`config.mk`:
```
export PLATFORM = asap7
export DESIGN_NAME = spike_rate_decoder
export DESIGN_NICKNAME = d
export VERILOG_FILES = /design/src/rtl/spike_rate_decoder.sv
export SDC_FILE = /design/constraint.sdc
export NUM_CORES = 1
export LEC_CHECK = 0
export BUFFER_PORTS_ARGS = -buffer_cell BUFx2_ASAP7_75t_R
export CAP_MARGIN = 10
export CORE_UTILIZATION = 30
export CORNER = BC
export CTS_CLUSTER_DIAMETER = 10
export DETAILED_ROUTE_END_ITERATION = 7
export SLEW_MARGIN = 20
export SYNTH_ARGS = -nofsm -noshare
export SYNTH_HDL_FRONTEND = slang
export SYNTH_SLANG_ARGS = --single-unit
```
`constraint.sdc`:
```
# times in ps, capacitances in fF
create_clock -name clk -period 328 [get_ports clk]
set_input_delay 32.8 -clock clk [delete_from_list [all_inputs] [get_ports clk]]
set_output_delay 32.8 -clock clk [all_outputs]
set_load 2 [all_outputs]
```
`src/rtl/spike_rate_decoder.sv`:
```
// Rate decoder: counts spikes over a 2^WINDOW_LOG2-sample window and emits a scaled intensity on a valid/ready stream.
// Optional inter-spike-interval readout (last_isi) is built when SPIKE_DECODER_ISI_EN is defined.
module spike_rate_decoder #(
    parameter int DATA_WIDTH  = 8,
    parameter int WINDOW_LOG2 = 8
) (
    input  logic                  clk,
    input  logic                  rst_n,
    input  logic                  enable,
    input  logic                  clear,
    input  logic                  spike,
    input  logic                  spike_valid,
    input  logic                  rate_ready,
    output logic [DATA_WIDTH-1:0] rate_out,
    output logic                  rate_valid,
    output logic                  overrun,
`ifdef SPIKE_DECODER_ISI_EN
    output logic                  window_busy,
    output logic [15:0]           last_isi
`else
    output logic                  window_busy
`endif
);

    localparam int CW  = WINDOW_LOG2 + 1;
    localparam int SW  = ((DATA_WIDTH > WINDOW_LOG2) ? DATA_WIDTH : WINDOW_LOG2) + 2;
    localparam int SHL = (DATA_WIDTH >= WINDOW_LOG2) ? (DATA_WIDTH - WINDOW_LOG2) : 0;
    localparam int SHR = (DATA_WIDTH >= WINDOW_LOG2) ? 0 : (WINDOW_LOG2 - DATA_WIDTH);
    localparam logic [CW-1:0] WIN_LAST = CW'((1 << WINDOW_LOG2) - 1);
    localparam logic [SW-1:0] RATE_MAX = {{(SW-DATA_WIDTH){1'b0}}, {DATA_WIDTH{1'b1}}};

    typedef enum logic {OUT_EMPTY, OUT_FULL} out_state_e;

    logic [CW-1:0]         sample_cnt_q, sample_cnt_d;
    logic [CW-1:0]         spike_cnt_q, spike_cnt_d;
    logic [CW-1:0]         spike_total;
    logic [SW-1:0]         scaled;
    logic [DATA_WIDTH-1:0] rate_value;
    logic [DATA_WIDTH-1:0] rate_out_q, rate_out_d;
    logic                  overrun_q, overrun_d;
    logic                  sample_take, window_done, load;
    out_state_e            state_q, state_d;

    // Counters return to zero on the completing sample, so the next sample opens a new window.
    always_comb begin
        sample_take  = enable && spike_valid;
        window_done  = sample_take && (sample_cnt_q == WIN_LAST);
        spike_total  = spike_cnt_q + CW'(spike);
        sample_cnt_d = sample_cnt_q;
        spike_cnt_d  = spike_cnt_q;
        if (clear || window_done) begin
            sample_cnt_d = '0;
            spike_cnt_d  = '0;
        end else if (sample_take) begin
            sample_cnt_d = sample_cnt_q + 1'b1;
            spike_cnt_d  = spike_total;
        end
    end

    always_comb begin
        scaled     = (SW'(spike_total) << SHL) >> SHR;
        rate_value = (scaled > RATE_MAX) ? {DATA_WIDTH{1'b1}} : scaled[DATA_WIDTH-1:0];
    end

    always_ff @(posedge clk or negedge rst_n) begin
        if (!rst_n) state_q <= OUT_EMPTY;
        else        state_q <= state_d;
    end

    always_comb begin
        state_d = state_q;
        if (clear) begin
            state_d = OUT_EMPTY;
        end else begin
            case (state_q)
                OUT_EMPTY: if (window_done) state_d = OUT_FULL;
                OUT_FULL:  if (!window_done && rate_ready) state_d = OUT_EMPTY;
                default:   state_d = OUT_EMPTY;
            endcase
        end
    end

    // A completion while full only replaces the held value if it is being accepted this cycle.
    always_comb begin
        rate_valid = (state_q == OUT_FULL);
        load       = window_done && !clear && ((state_q == OUT_EMPTY) || rate_ready);
        rate_out_d = clear ? '0 : (load ? rate_value : rate_out_q);
        overrun_d  = !clear && (overrun_q ||
                     (window_done && (state_q == OUT_FULL) && !rate_ready));
    end

    always_ff @(posedge clk or negedge rst_n) begin
        if (!rst_n) begin
            sample_cnt_q <= '0;
            spike_cnt_q  <= '0;
            rate_out_q   <= '0;
            overrun_q    <= 1'b0;
        end else begin
            sample_cnt_q <= sample_cnt_d;
            spike_cnt_q  <= spike_cnt_d;
            rate_out_q   <= rate_out_d;
            overrun_q    <= overrun_d;
        end
    end

    assign rate_out    = rate_out_q;
    assign overrun     = overrun_q;
    assign window_busy = (sample_cnt_q != '0);

`ifdef SPIKE_DECODER_ISI_EN
    logic [15:0] isi_cnt_q, isi_cnt_d;
    logic [15:0] last_isi_q, last_isi_d;
    logic [15:0] isi_next;

    // The interval runs across window boundaries; only clear or reset restarts it.
    always_comb begin
        isi_next   = (isi_cnt_q == 16'hFFFF) ? isi_cnt_q : isi_cnt_q + 16'd1;
        isi_cnt_d  = isi_cnt_q;
        last_isi_d = last_isi_q;
        if (clear) begin
            isi_cnt_d  = '0;
            last_isi_d = '0;
        end else if (sample_take) begin
            if (spike) begin
                last_isi_d = isi_next;
                isi_cnt_d  = '0;
            end else begin
                isi_cnt_d  = isi_next;
            end
        end
    end

    always_ff @(posedge clk or negedge rst_n) begin
        if (!rst_n) begin
            isi_cnt_q  <= '0;
            last_isi_q <= '0;
        end else begin
            isi_cnt_q  <= isi_cnt_d;
            last_isi_q <= last_isi_d;
        end
    end

    assign last_isi = last_isi_q;
`endif

endmodule
```
Word-level counts from Yosys, hierarchy flattened:

Index checks and enable logic that the tools add are counted.
Widths: inputs -> output; s select.

* bitwise operators: 1
* eq/ne operators: 1
* order comparisons: 1
* reductions and logical operators: 17
* muxes and demuxes: 11
* add/subtract/negate cells: 2

Operators with widths (number)
* $mux 9: 4
* $mux 8: 3
* $add 9x1->9: 1
* $add 9x1->9 const B: 1
* $eq 9x8->1 const B: 1
* $gt 9x8->1 const B: 1
* $reduce_bool 9->1: 1
* $logic_and 1x1->1: 8
* $reduce_bool 2->1: 2
* $logic_not 1->1: 3
* $logic_or 1x1->1: 3
* $mux 1: 3
* $pmux 1 s2: 1
* $not 1->1: 1

* flip-flop bits (word level): 28
* logic and storage cells: 38
* output and inout port bits: 11

Longest topological paths before layout:

Gate-level depths: netlist of the first run.

* word-level depth: 7
* gate-level depth with buffers: 6
* depth with buffers taken out: 5

Worst setup path before layout of the first run:

OpenSTA, ideal clock, no wires.

* path kind: reg2reg
* start point: register sample_cnt_q[0]
* end point: register rate_out_q[2] (netlist: rate_out[2])
* required time: 313.1 ps
* path buffers: 0
* data arrival time: 183.7 ps
* slack: 129.4 ps
* stages on the path, launching flop included: 6
* cell sequence: DFFASRHQNx1 OR4x2 NOR2x2 AND5x1 AND3x1 AO221x1

* cells in the longest elaborated chain, start to end: 5

RTL lines
* start, declared: RTL line 34 `logic [CW-1:0] sample_cnt_q, sample_cnt_d;`
* start signal, assigned: RTL line 99 `sample_cnt_q <= sample_cnt_d;`
* $eq 9x8->1: RTL line 47 `window_done = sample_take && (sample_cnt_q == WIN_LAST);`
* $logic_and 1x1->1: RTL line 47
* $logic_and 1x1->1 (2 in a row): RTL line 86 `load = window_done && !clear && ((state_q == OUT_EMPTY) || rate_ready);`
* $reduce_bool 2->1 (no source line)
* end signal, assigned: RTL line 101 `rate_out_q <= rate_out_d;`
* end, declared: RTL line 39 `logic [DATA_WIDTH-1:0] rate_out_q, rate_out_d;`

Every way passes these cells.
A chain may end at the register's enable or synchronous reset.

Final worst setup path of the first run:

* start point: register sample_cnt_q[0]
* end point: register spike_cnt_q[4]

* cells in the longest elaborated chain, start to end: 4
* elaborated cells on any way between the ends: 5
* classes of those cells: eq/ne: 1; mux: 1; reduce/logical: 3

RTL lines
* $eq 9x8->1 (*): RTL line 47
* $logic_and 1x1->1 (*): RTL line 47
* $logic_or 1x1->1 (*): RTL line 51 `if (clear || window_done) begin`
* $mux 9 or $reduce_bool 2->1 (tied branches)
* end signal, assigned: RTL line 100 `spike_cnt_q <= spike_cnt_d;`
* end, declared: RTL line 35 `logic [CW-1:0] spike_cnt_q, spike_cnt_d;`

Every way passes the cells marked *; elsewhere a longest branch is shown, timed or not.

==> results.yml, run 1 <==
placement:
  gp_congestion: 0.526
  dpl.hpwl_um: 286
  io_buffer_count: 17
detailed_routing:
  num_vias: 1601
  first_pass_iters: 4
  drc: 0
  drt_iter0_markers: 38
  wl_per_cell_um: 1.45
  vias_per_cell: 6.00
  drtAntennaViolNets: 0
  totalWireLength_um: 387
cts:
  clk_pin_slew_ps: 32
  clockBufferDepth: 2
  cts.sinks: 28
  clk_latency_ps: 38
  cts_tree: "built"
  root_buffer: "BUFx2"
  hold_buffers: 0
  cts_buffers: 3
  cts_resized: 0
  cts_setup_buffers: 0
  htree_levels: 1
die:
  die_w_um: 10.8
  die-area_um2: 116
  io_pins: 18
  core_um2: 75.6
  initial_core_util_pct: 30.6
  num_rows: 32
  chipHeight_um: 10.8
synthesis:
  netlist.area_leader.share_pct: 45.9
  synth-async-reset-ratio_pct: 100
  ys_ff_latch: 28
  yosys-top-cells-area: "DFFASRHQNx1 46%, XNOR2x2 6.2%, AO21x1 5.7%"
  ys_warn_count: 1
  synth_top_cell_by_area: "DFFASRHQNx1"
  avgSynthCellArea_um2: 0.143
  netlist_area_um2: 23.1
  synth_cell_types: 31
  synth_ff_type: "DFFASRHQNx1"
  ys_seq_area_share_pct: 45.9
  syn_inst: 162
power:
  intPower_mw: 0.0907
  p_per_area_nw_per_um2: 5230
  p_comb_share_pct: 15.1
  power.leakage_nw: 12.4
  ir_drop_mv: 1.71
  switching_share_pct: 36.0
  clkPwrFrac_pct: 34.2
  power_frac_seq_pct: 50.7
  p_sw_mw: 0.0510
sta:
  clock_skew_ps: 4.46
  relSlewSlack_pct: 61.0
  tns_ps: 0
  rsz0062_at_grt: "false"
  finalCritPeriodShare_pct: 70.0
  fmax_ghz: 4.36
  fin_crit_ps: 229
  max_slew.worst_pin.slew_ps: 125
  final-setup-viol-count: 0
  finalHoldViolCount: 0
  hold_ws_ps: 3.22
  slew_viol_final: 0
finish:
  finalCoreUtilization_pct: 35.8
  drive_gt1_share_pct: 26.6
  antenna_cells: 0
  final_nets: 212
  fill_cells: 364
  layout_common_cells: "28 x DFFASRHQNx1, 28 x TIEHIx1, 25 x INVx1"
  syn_to_final_growth_pct: 17.1
hold_path:
  hold_class: "primary input to async pin"
critical_path:
  worstSetupPathType: "flip-flop to flip-flop"
  slowest_stage: "AOI211x1"
  max_stage_delay_ps: 61
  critPathArrivalTime_ps: 265
  critPathMaxFanout: 17
  end_kind: "flip-flop"
  worstPathCellList: "OR4x2 -> NOR2x2 -> AOI211x1 -> AO21x1 -> AO21x2"
  cp_data_required_time_ps: 364
  critical_path_buf_inv_count: 0
  startpoint_type: "flip-flop"
  crit_family: "compound AO/OA/AOI/OAI gates"
grt:
  overflow: 0
  grt_pass1_vias: 1423
  globalRouteTotalUtil_pct: 4.28
  grt_pass1_wl_um: 634
  grt_max_degree: 29
job:
  maxCapViolations: 0
outcome:
  run_status: "finished, final reports clean"
worst paths after layout:
| kind | start | end | slack (ps) | cells after the start |
|---|---|---|---|---|
| hold / removal | rst_n | rate_out[6] | 3 | 1 |
| hold reg to reg | sample_cnt_q[7] | sample_cnt_q[7] | 42 | 1 |
| max in group asynchronous | rst_n | spike_cnt_q[1] | 303 | 1 |
| setup reg to reg | sample_cnt_q[0] | spike_cnt_q[4] | 99 | 5 |
| min in group clk | rate_ready | rate_valid | 15 | 3 |
| setup / recovery | sample_cnt_q[0] | spike_cnt_q[4] | 99 | 5 |
synthesized netlist by cell type, types with 3 or more instances:
library cell and number:
OA211x2 3, XNOR2x2 9, DFFASRHQNx1 28, AO221x1 3
AO32x1 5, BUFx2 3, OR2x2 8, NAND2x1 4
NOR2x1 9, OR4x1 3, OR4x2 3, AND2x2 3
AND3x1 8, AO21x2 3, INVx1 25, AO21x1 15
OR3x1 8, AO22x1 4
layer usage:
| metal | routed length [µm] | vias up | track usage, % |
|---|---|---|---|
| M4 | 31 | 10 | 1.60 |
| M6 | 0 | 0 | 0 |
| M5 | 9 | 0 | 1.11 |
| M1 | - | 611 | - |
| M7 | 0 | - | 0 |
| M3 | 184 | 67 | 8.28 |
| M2 | 161 | 913 | 9.93 |
power by group through the flow:
| stage | Combinational (mW) | Clock [mW] | Sequential (mW) |
|---|---|---|---|
| floorplan | 0.0158 | 0 | 0.0741 |
| global placement | 0.0213 | 0 | 0.0742 |
| detailed placement | 0.0213 | 0 | 0.0742 |
| CTS | 0.0214 | 0.0502 | 0.0718 |
| global route | 0.0227 | 0.0523 | 0.0720 |
| finish | 0.0214 | 0.0485 | 0.0719 |
sequential cells by signal (all words and copies together), names as in the netlist:
| signal | count |
|---|---|
| rate_out | 8 |
| rate_valid | 1 |
| spike_cnt_q | 9 |
| overrun | 1 |
| sample_cnt_q | 9 |
metrics by stage:
stage	setup slack, ps	power [mW]	std cells	area, µm²
2_1_floorplan	129	0.0899	189	24.3
4_1_cts	102	0.143	267	27.1
3_5_place_dp	106	0.0956	264	26.9
3_3_place_gp	108	0.0955	264	26.9
5_1_grt	92.8	0.147	267	27.1
6_report	98.6	0.142	267	27.1
layout make-up:
class                           instances  area [µm²]  area share (%)
Multi-Input combinational cell        102        10.8            40.0
Sequential cell                        28        10.6            39.2
Tap cell                               64        1.87            6.89
Timing Repair Buffer                   17        1.24            4.57
Tie cell                               28        1.22            4.52
Inverter                               25        1.09            4.04
Clock buffer                            3       0.219           0.807
cells by family (layout without fill, tap and decap cells):
group                     count (synthesis)  after routing  share of synthesized area (%)
AOI/OAI and AO/OA                        39             39                           18.4
DFF                                      28             28                           45.9
and+or+nand+nor                          54             54                           22.2
other                                     1             28                          0.189
xor gates and xnor gates                  9              9                           6.24
buffers and inverters                    31             45                           7.06
Power figures use the tool's default switching activity.
==> run 2: changes to the inputs <==
ABC_AREA = 1   (was unset)
clock period = 230 ps   (was 328 ps; I/O delays follow)
==> run 2 against run 1 <==
  * Synthesized cell count rose by 8.0%
  * Worst setup slack got worse by 79 ps
  * Global-route usage about the same
  * Sequential share of layout area fell by 2.0 points
  * Via count shrank 9.7%
  * Count of clock-buffer cells in the layout increased by 1
  * Cell count grew 7.5%
  * Register-to-register slack got worse by 67 ps
==> results.yml, run 2 <==
outcome:
  run_status: "finished, final reports clean"
power:
  power.leakage_nw: 13.2
  ir_drop_mv: 2.18
  p_comb_share_pct: 13.7
  intPower_mw: 0.148
  p_sw_mw: 0.0796
  p_per_area_nw_per_um2: 7980
  power_mw: 0.228
  switching_share_pct: 34.9
  clkPwrFrac_pct: 41.0
  power_frac_seq_pct: 45.3
finish:
  syn_to_final_growth_pct: 19.2
  drive_gt1_share_pct: 24.2
  fill_cells: 384
  antenna_cells: 0
  layout_common_cells: "33 x INVx1, 28 x DFFASRHQNx1, 28 x TIEHIx1"
  finalCoreUtilization_pct: 37.3
  final_common_cell: "INVx1"
  final_nets: 231
detailed_routing:
  drtAntennaViolNets: 0
  drt-m2-wl_um: 167
  wl_m4_um: 22
  top_layer: "M5"
  wl_m3_um: 182
  wl_per_cell_um: 1.34
  totalWireLength_um: 386
  first_pass_iters: 5
  vias_per_cell: 5.03
  drc: 0
  num_vias: 1445
  drt_iter0_markers: 27
synthesis:
  yosysMostFrequentCell: "INVx1"
  synth_common_cells: "33 x INVx1, 28 x DFFASRHQNx1, 21 x NAND2x1"
  synth_top_cell_by_area: "DFFASRHQNx1"
  avgSynthCellArea_um2: 0.137
  ys_seq_area_share_pct: 44.3
  ys_ff_latch: 28
  netlist.area_leader.share_pct: 44.3
  synth_ff_type: "DFFASRHQNx1"
  synth-async-reset-ratio_pct: 100
  netlist_area_um2: 23.9
  yosys-top-cells-area: "DFFASRHQNx1 44%, NAND2x1 7.7%, NOR2x1 6.6%"
  syn_inst: 175
  ys_warn_count: 1
  synth_cell_types: 24
critical_path:
  critPathArrivalTime_ps: 187
  cp_data_required_time_ps: 207
  worstSetupPathType: "flip-flop to output pin"
  reg2reg_to: "rate_out[4]"
  end_kind: "output pin"
  critPathMaxFanout: 4
  startpoint_type: "flip-flop"
  rr_worst_depth: 8
  worstReg2RegStart: "sample_cnt_q[0]"
  regToRegSetupSlack_ps: 31
grt:
  grt_max_degree: 29
  globalRouteTotalUtil_pct: 4.29
  overflow: 0
  grt_pass1_vias: 1434
  grt_pass1_wl_um: 661
cts:
  clockBufferDepth: 2
  clk_pin_slew_ps: 36
  cts_tree: "built"
  clk_latency_ps: 39
  root_buffer: "BUFx2"
  cts_buffers: 3
  cts.sinks: 28
  htree_levels: 1
hold_path:
  hold_class: "primary input to async pin"
sta:
  clock_skew_ps: 4.30
  finalCritPeriodShare_pct: 91.3
  rsz0062_at_grt: "false"
  fmax_ghz: 4.76
  final-setup-viol-count: 0
  slew_viol_final: 0
  fin_crit_ps: 210
  hold_ws_ps: 1.80
  max_slew.worst_pin.slew_ps: 93.4
  relSlewSlack_pct: 70.8
  tns_ps: 0
  finalHoldViolCount: 0
placement:
  io_buffer_count: 17
  dpl.hpwl_um: 300
  gp_congestion: 0.522
die:
  core_um2: 76.5
  die-area_um2: 120
  chipHeight_um: 10.9
  num_rows: 32
  initial_core_util_pct: 31.3
  io_pins: 18
  die_w_um: 10.9
job:
  maxCapViolations: 0
## run 2: cell count changes after synthesis, sizes merged, moves of 5 or more
cell   before  now
AND2        3   12
INV        25   35
NAND2       4   25
NOR2       10   22
OAI21       2   12
OR2         9    0
OR3         8    0
OR4         6    1
XNOR2       9    1
XOR2        0    5
## run 2: timing repair
item / in CTS / in global routing
gates resized for setup: 0 / 0
setup buffers: 0 / 0
hold buffers: 2 / 0
endpoints found under the hold margin: 29 / 0
## run 2: logic make-up (layout without fill, tap and decap cells)
| logic type | Yosys count | in the layout | share of synthesized area, % |
|---|---|---|---|
| other cells | 1 | 28 | 0.183 |
| xor+xnor | 6 | 6 | 4.02 |
| compound gates | 31 | 31 | 13.3 |
| buf+inv | 37 | 58 | 7.49 |
| flops | 28 | 28 | 44.3 |
| simple gates | 72 | 72 | 30.6 |
## run 2: power groups by stage
stage | Combinational, mW | Sequential (mW) | Clock, mW
after global placement | 0.0306 | 0.106 | 0
after global routing | 0.0336 | 0.103 | 0.0999
final | 0.0313 | 0.103 | 0.0934
after CTS | 0.0316 | 0.103 | 0.0945
after detailed placement | 0.0308 | 0.106 | 0
after floorplan | 0.0218 | 0.106 | 0
## run 2: routing by layer
layer	up-vias	track usage (%)
M2	784	9.87
M3	47	7.93
M5	0	1.90
M4	11	1.40
M1	603	-
M6	0	0
M7	-	0
## run 2: through the flow
| stage | area (µm²) | instances | setup WS, ps |
|---|---|---|---|
| after floorplan | 25.1 | 202 | 46.9 |
| after global placement | 28.0 | 281 | 38.5 |
| after detailed placement | 28.0 | 281 | 35.9 |
| after CTS | 28.5 | 287 | 18.9 |
| after global routing | 28.5 | 287 | 12.6 |
| final | 28.5 | 287 | 20.0 |
## run 2: area by class of cell
class | count | area, µm² | area share [%]
tie cells | 28 | 1.22 | 4.29
multi-input cells | 109 | 11.5 | 40.3
clock buffers | 4 | 0.394 | 1.38
flip-flops and latches | 28 | 10.6 | 37.2
repair buffers | 19 | 1.39 | 4.85
well taps | 64 | 1.87 | 6.54
inverters | 35 | 1.56 | 5.47
## run 2: worst max path at each step
stage	start	to	slack, ps	cells past startpoint
final	sample_cnt_q[6]	window_busy	20	4
after global routing	sample_cnt_q[6]	window_busy	13	4
after CTS	sample_cnt_q[6]	window_busy	19	4
after detailed placement	sample_cnt_q[0]	rate_out[3]	36	8
after global placement	sample_cnt_q[0]	rate_out[3]	38	8
after floorplan	sample_cnt_q[0]	rate_out[0]	47	8
## run 2: worst max-delay path, cell delays in order (launching register included)
cell         delay [ps]
DFFASRHQNx1          59
INVx1                16
OR4x1                28
OR5x1                29
BUFx2                17
